$ cat config.mk
export PLATFORM = asap7
export DESIGN_NAME = sha256_round_stage_pipeline
export DESIGN_NICKNAME = d
export VERILOG_FILES = /design/src/rtl/sha256_round_stage_pipeline.sv
export SDC_FILE = /design/constraint.sdc
export NUM_CORES = 2
export LEC_CHECK = 0
export ABC_AREA = 1
export BUFFER_PORTS_ARGS = -buffer_cell BUFx3_ASAP7_75t_R
export CAP_MARGIN = 20
export CORE_UTILIZATION = 26
export CORNER = BC
export DETAILED_ROUTE_END_ITERATION = 6
export PLACE_DENSITY = 0.46
export REMOVE_ABC_BUFFERS = 1
export SYNTH_ARGS = -nofsm -noshare
export SYNTH_HDL_FRONTEND = slang
export SYNTH_SLANG_ARGS = --single-unit
$ cat constraint.sdc
# times in ps, capacitances in fF
create_clock -name CLK -period 1120 [get_ports CLK]
set_clock_uncertainty 15 [all_clocks]
set_input_delay 56 -clock CLK [delete_from_list [all_inputs] [get_ports CLK]]
set_output_delay 56 -clock CLK [all_outputs]
set_load 1 [all_outputs]
$ cat src/rtl/sha256_round_stage_pipeline.sv
// rtl/sha256_round_stage_pipeline.sv - one SHA-256 compression round with a 2-entry skid output buffer
//
// Purpose:
//    Applies a single SHA-256 round (constant ROUND_K, word W_t = block_in[31:0])
//    to the working variables on state_in. Along with the new state, the block
//    forwards the message-schedule window without its oldest word. Each result
//    is captured into a main/skid register pair. in_ready therefore comes from
//    a flop, and throughput stays at one transaction per cycle.
//
// Ports:
//    CLK        in   1    clock, rising edge
//    RST        in   1    asynchronous active-low reset
//    in_valid   in   1    state_in/block_in carry a transaction
//    in_ready   out  1    stage accepts this cycle (registered, == !skid_full)
//    state_in   in   256  {a,b,c,d,e,f,g,h}, a in [255:224]
//    block_in   in   384  schedule window, W_t in [31:0], oldest word in [383:352]
//    out_valid  out  1    state_out/block_out carry a transaction
//    out_ready  in   1    downstream accepts this cycle
//    state_out  out  256  working variables after the round
//    block_out  out  352  block_in[351:0] of the same transaction

module sha256_round_stage_pipeline #(
   parameter logic [31:0] ROUND_K = 32'hbf597fc7
) (
   input  logic         CLK,
   input  logic         RST,
   input  logic         in_valid,
   output logic         in_ready,
   input  logic [255:0] state_in,
   input  logic [383:0] block_in,
   output logic         out_valid,
   input  logic         out_ready,
   output logic [255:0] state_out,
   output logic [351:0] block_out
);

   localparam int ENTRY_W = 608;

   typedef enum logic [1:0] {
      BUF_EMPTY = 2'd0,
      BUF_ONE   = 2'd1,
      BUF_TWO   = 2'd2
   } buf_state_e;

   buf_state_e           buf_state_q, buf_state_d;
   logic [ENTRY_W-1:0]   main_q, main_d;
   logic [ENTRY_W-1:0]   skid_q, skid_d;
   logic                 in_ready_q, in_ready_d;

   logic [31:0] a, b, c, d, e, f, g, h, w_t;
   logic [31:0] s0, s1, ch, maj, t1, t2;
   logic [ENTRY_W-1:0] round_entry;
   logic               accept, drain;

   // The oldest window word is consumed by the schedule stage upstream only.
   logic unused_oldest_word;
   assign unused_oldest_word = ^block_in[383:352];

   // Round arithmetic, purely combinational on the input transaction.
   always_comb begin
      {a, b, c, d, e, f, g, h} = state_in;
      w_t = block_in[31:0];
      s1  = {e[5:0], e[31:6]} ^ {e[10:0], e[31:11]} ^ {e[24:0], e[31:25]};
      s0  = {a[1:0], a[31:2]} ^ {a[12:0], a[31:13]} ^ {a[21:0], a[31:22]};
      ch  = (e & f) ^ (~e & g);
      maj = (a & b) ^ (a & c) ^ (b & c);
      t1  = h + s1 + ch + ROUND_K + w_t;
      t2  = s0 + maj;
      round_entry = {t1 + t2, a, b, c, d + t1, e, f, g, block_in[351:0]};
   end

   assign out_valid = (buf_state_q != BUF_EMPTY);
   assign in_ready  = in_ready_q;
   assign accept    = in_valid & in_ready_q;
   assign drain     = out_valid & out_ready;
   assign state_out = main_q[ENTRY_W-1:352];
   assign block_out = main_q[351:0];

   always_comb begin
      buf_state_d = buf_state_q;
      main_d      = main_q;
      skid_d      = skid_q;
      unique case (buf_state_q)
         BUF_EMPTY: begin
            if (accept) begin
               main_d      = round_entry;
               buf_state_d = BUF_ONE;
            end
         end
         BUF_ONE: begin
            if (accept && drain) begin
               // Main is emptied and refilled on the same edge; skid stays unused.
               main_d = round_entry;
            end else if (accept) begin
               skid_d      = round_entry;
               buf_state_d = BUF_TWO;
            end else if (drain) begin
               buf_state_d = BUF_EMPTY;
            end
         end
         BUF_TWO: begin
            // in_ready is low here, so only a drain can change anything.
            if (drain) begin
               main_d      = skid_q;
               buf_state_d = BUF_ONE;
            end
         end
         default: begin
            buf_state_d = BUF_EMPTY;
         end
      endcase
      // Registered ready: next cycle may accept unless the skid will be occupied.
      in_ready_d = (buf_state_d != BUF_TWO);
   end

   always_ff @(posedge CLK or negedge RST) begin
      if (!RST) begin
         buf_state_q <= BUF_EMPTY;
         main_q      <= '0;
         skid_q      <= '0;
         in_ready_q  <= 1'b0;
      end else begin
         buf_state_q <= buf_state_d;
         main_q      <= main_d;
         skid_q      <= skid_d;
         in_ready_q  <= in_ready_d;
      end
   end

endmodule

### Yosys cells after proc, flatten, opt, wreduce, memory -nomap -nowiden

Cells that the tools add are included.

* output and inout port bits: 610
* logic and storage cells: 49
* input port bits: 644
* bits in registers: 1219

* eq/ne operators: 6
* reductions and logical operators: 6
* add/subtract/negate cells: 7
* bitwise operators: 16
* multiplexer cells: 10

Operators with widths (number)
* $mux 608: 3
* $pmux 608 s3: 1
* $xor 32x32->32: 7
* $add 32x32->32: 6
* $and 32x32->32: 5
* $add 32x32->32 const B: 1
* $not 32->32: 1
* $mux 2: 5
* $ne 2x2->1 const B: 4
* $pmux 2 s3: 1
* $reduce_and 4->1: 1
* $reduce_and 3->1: 1
* $reduce_bool 3->1: 1
* $and 1x1->1: 2
* $eq 2x1->1 const B: 1
* $eq 2x2->1 const B: 1
* $logic_not 2->1: 1
* $reduce_bool 2->1: 1
* $logic_and 1x1->1: 1
* $not 1->1: 1

### Longest topological paths before layout

* depth after elaboration: 9
* mapped depth: 35

### Worst setup path after synthesis

No wires, ideal clock.

* kind: input -> register
* start point: in state_in[103]
* end point: reg main_q[606]
* path slack: 360.4 ps
* data arrival time: 729.3 ps
* stages: 31
* cell sequence: BUFx2 -> XOR2x2 -> XOR2x2 -> FAx1 -> FAx1 -> NOR2x1 -> FAx1 -> FAx1 -> FAx1 -> INVx1 -> FAx1 -> INVx1 -> FAx1 -> INVx1 -> FAx1 -> INVx1 -> AO21x1 -> AO21x1 -> AO21x1 -> AO21x1 -> AND2x2 -> AO21x1 -> AOI21x1 -> OAI21x1 -> OAI21x1 -> OAI21x1 -> AO21x1 -> XOR2x2 -> INVx1 -> AO21x1 -> OAI21x1

* word-level cells in the longest chain between the ends: 9

RTL lines
* start, declared: line 29 `input logic [255:0] state_in,`
* $xor 32x32->32 or $not 32->32 (tied branches): line 63, 65
* $xor 32x32->32 or $and 32x32->32 (tied branches): line 63, 65
* $add 32x32->32 or $xor 32x32->32 (tied branches): line 67, 65
* $add 32x32->32 * (3 in series): line 67 `t1 = h + s1 + ch + ROUND_K + w_t;`
* $add 32x32->32 *: line 69 `round_entry = {t1 + t2, a, b, c, d + t1, e, f, g, block_in[351:0]};`
* $mux 608, on equally long branches: line 91, 85
* $pmux 608 s3 *: line 83 `unique case (buf_state_q)`
* end signal, assigned: line 124 `main_q <= main_d;`
* end, declared: line 46 `logic [ENTRY_W-1:0] main_q, main_d;`

Mark *: on every way between the ends. The rest lies on a longest branch, timed or not. The select of a mux whose other input is x is not followed.
A chain may end at the register's enable or synchronous reset.

### Worst setup path after layout

* start point: in state_in[105]
* end point: reg skid_q[604]

* word-level cells in the longest chain between the ends: 7

RTL lines
* $xor 32x32->32 or $not 32->32 (tied branches): line 63, 65
* $xor 32x32->32 or $and 32x32->32 (tied branches): line 63, 65
* $add 32x32->32 or $xor 32x32->32 (tied branches): line 67, 65
* $add 32x32->32 * (3 in series): line 67
* $add 32x32->32 *: line 69
* end signal, assigned: line 125 `skid_q <= skid_d;`
* end, declared: line 47 `logic [ENTRY_W-1:0] skid_q, skid_d;`

Mark *: on every way between the ends. The rest lies on a longest branch, timed or not.

==> run_results.csv <==
group,metric,value,unit
detailed_routing,drt_iter0_markers,1414,
layout,nets,13000,
sta,tightest_slew,367,ps
pwr,ir_drop,0.00413,V
sta,final_hold_viol_count,0,
worst_hold_path,hold_class,"in2reg",
die,initial_core_util,26.1,%
die,ioPinCount,1254,
pwr,seq_power_share,25.0,%
die,chipWidth,64.0,um
critical_path,worstSetupEndpointType,"register",
critical_path,timing.critical_path.arrival,842,ps
global_routing,use_m4,3.14,%
critical_path,critPathMaxStageDelay,81,ps
layout,drive_above_1_share,42.9,%
pwr,power,13.3,mW
global_routing,busiest_layer,"M2",
placement,placed_area,1160,um2
global_routing,first_global_vias,75800,
clock_tree,root_buffer,"BUFx16f",
synth,synthesis.area,998,um2
detailed_routing,routed_via_density,6.45,
run_status,outcome,"finished with violations",
layout,area_growth,39.9,%
detailed_routing,ant_nets,0,
layout,final_util,36.5,%
sta,setup_viol,0,
synth,ys_top_cells_by_area,"DFFASRHQNx1 (46%), AO21x1 (17%), NOR2x1 (11%)",
global_routing,grtUsagem2,20.1,%
placement,place_inst,10100,
global_routing,use_m3,18.9,%
synth,yosysUniqueCellTypes,39,
sta,slew_viol_final,34,
sta,max-slew-margin-rel,-14.8,%
run,max_cap_violations,0,
synth,synth_top_area_share,46.3,%
sta,layout_min_cycle_time,786,ps
sta,setup-tns-final,0,ps
synth,synth-seq-area-share,46.3,%
placement,io_buffers,1221,
placement,place_congestion,0.571,
synth,syn_inst,7347,
die,fp.coreArea,3830,um2
sta,period_share,70.2,%
placement,place_ws,259,ps
synth,yosys_warnings,1,
sta,fmax,1.27,GHz
global_routing,grt_first_pass_wirelength,47.2,mm
layout,diodes,0,
clock_tree,cts_tree,"done",
critical_path,worstPathMaxFanout,6,
detailed_routing,routed_wl,33.6,mm
critical_path,worst_path_max_delay_cell,"FAx1",
critical_path,crit_required,1177,ps
die,num_rows,229,
clock_tree,clock-sinks,1219,
critical_path,crit_path_start_kind,"input port",
detailed_routing,wire_per_inst,2.59,um
clock_tree,cts_buffers,80,
clock_tree,cts_hold_buf,2051,
global_routing,grt_max_degree,115,
synth,yosys.area.top_type,"DFFASRHQNx1",
die,dieArea,4090,um2
clock_tree,clkLatencyLatePin,97,ps
clock_tree,clk_path_buf_depth,4,
pwr,switching_share,39.0,%
clock_tree,postCtsSetupBuffers,0,
pwr,switching_power,5.21,mW
layout,fin_cells,13000,
placement,place_hpwl,23.7,mm
pwr,p_clk_share,13.0,%
clock_tree,clkTransAtPathRegs,14,ps
sta,rsz0062_at_grt,"no",
critical_path,r2r_slack,466,ps
detailed_routing,dr_total_vias,83700,
pwr,intPower,8.14,mW
global_routing,grt_remaining_overflow,0,
pwr,power.leakage,717,nW
detailed_routing,drcViolationCount,0,
pwr,pwr_density_cell,9550,nW/um2
clock_tree,cts_htree_levels,3,
global_routing,track_usage,9.43,%
run_status,violations,"slew limit",
die,die_y,64.0,um
synth,avgSynthCellArea,0.136,um2
critical_path,worstSetupPathType,"in2reg",
layout,design_area,1400,um2
synth,synth_seq_cells,1219,
sta,timing.hold.ws,8.32,ps
sta,worst_slack,334,ps
detailed_routing,drt_first_pass_iters,7,
pwr,combPwrFrac,62.0,%
==> cells in the mapped netlist (all sizes together) <==
master	instances
AND2	722
AND3	24
AO21	1888
AO22	2
AO221	5
AO32	1
AOI21	128
AOI221	4
BUF	431
DFFASRHQN	1219
FA	97
INV	887
MAJ	39
NAND2	139
NAND3	10
NOR2	1279
NOR3	3
OA21	22
OA211	1
OAI21	122
OAI22	9
OR2	22
OR3	2
OR5	1
TIEHI	1
XNOR2	57
XOR2	232
==> cells in the final DEF (no fill, tap or decap), types with 4 or more instances in the layout <==
cell type	instances
BUFx2	2722
AO21x1	1885
NOR2x1	1274
BUFx3	1259
DFFASRHQNx1	1219
TIEHIx1	1219
INVx1	876
AND2x2	719
XOR2x2	231
NAND2x1	135
AOI21x1	128
OAI21x1	122
FAx1	97
BUFx24	72
XNOR2x2	57
MAJx2	39
BUFx6f	31
AND3x1	23
OR2x2	22
OA21x2	22
BUFx12	13
BUFx16f	12
BUFx8	11
INVx4	11
NAND3x1	10
INVx3	9
OAI22x1	9
INVx2	8
NOR2x2	5
AO221x1	5
AOI221x1	4
NAND2x2	4
==> worst max-delay path: cells and delay by family <==
| kind | cells | cell delay, ps |
|---|---|---|
| and+or+nand+nor | 4 | 59 |
| adders and majority gates | 7 | 293 |
| AOI/OAI and AO/OA | 11 | 174 |
| buffers and inverters | 10 | 161 |
| xor gates and xnor gates | 3 | 89 |
==> layer usage <==
metal,wire (um),up-vias
M7,2,-
M6,0,2
M5,1830,6
M4,2900,1012
M3,16600,4045
M2,12400,47200
M1,-,31400
==> worst paths after layout <==
kind | from | endpoint | depth (start not counted)
setup / recovery | state_in[105] | skid_q[604]$_DFFE_PN0P_ | 35
hold / removal | block_in[38] | skid_q[38]$_DFFE_PN0P_ | 6
setup reg to reg | buf_state_q[0]$_DFF_PN0_ | main_q[163]$_DFFE_PN0P_ | 10
hold reg to reg | main_q[457]$_DFFE_PN0P_ | main_q[457]$_DFFE_PN0P_ | 1
max in group asynchronous | RST | main_q[325]$_DFFE_PN0P_ | 7
min in group asynchronous | RST | main_q[418]$_DFFE_PN0P_ | 5
==> flip-flops by register name, indices dropped and copies added, names as in the netlist <==
| register | cells |
|---|---|
| skid_q | 608 |
| in_ready | 1 |
| main_q | 608 |
| buf_state_q | 2 |
==> kinds of logic (layout without fill, tap and decap cells) <==
| kind of cell | count (synthesis) | after routing | synth area share (%) |
|---|---|---|---|
| DFF | 1219 | 1219 | 46.3 |
| other | 1 | 1219 | 0.00438 |
| xor gates and xnor gates | 289 | 289 | 4.64 |
| and+or+nand+nor | 2202 | 2202 | 19.5 |
| AOI/OAI and AO/OA | 2182 | 2182 | 20.0 |
| adders and majority gates | 136 | 136 | 2.50 |
| buffers and inverters | 1318 | 5032 | 7.09 |
==> final cells by class <==
class,instances,area (um2)
Fill cell,18800,2430
Multi-Input combinational cell,4809,466
Sequential cell,1219,462
Timing Repair Buffer,4008,314
Tie cell,1219,53.3
Clock buffer,112,39.6
Inverter,887,39.0
Tap cell,689,20.1
Clock inverter,25,3.16
==> power by group through the flow <==
stage	clock network [mW]	logic, mW	registers, mW
floorplan	0	8.39	3.32
global placement	0	7.61	3.37
detailed placement	0	7.64	3.37
CTS	1.76	8.17	3.34
global route	1.81	8.71	3.38
finish	1.73	8.27	3.34
Note: power is estimated with default switching activity, not from simulation.
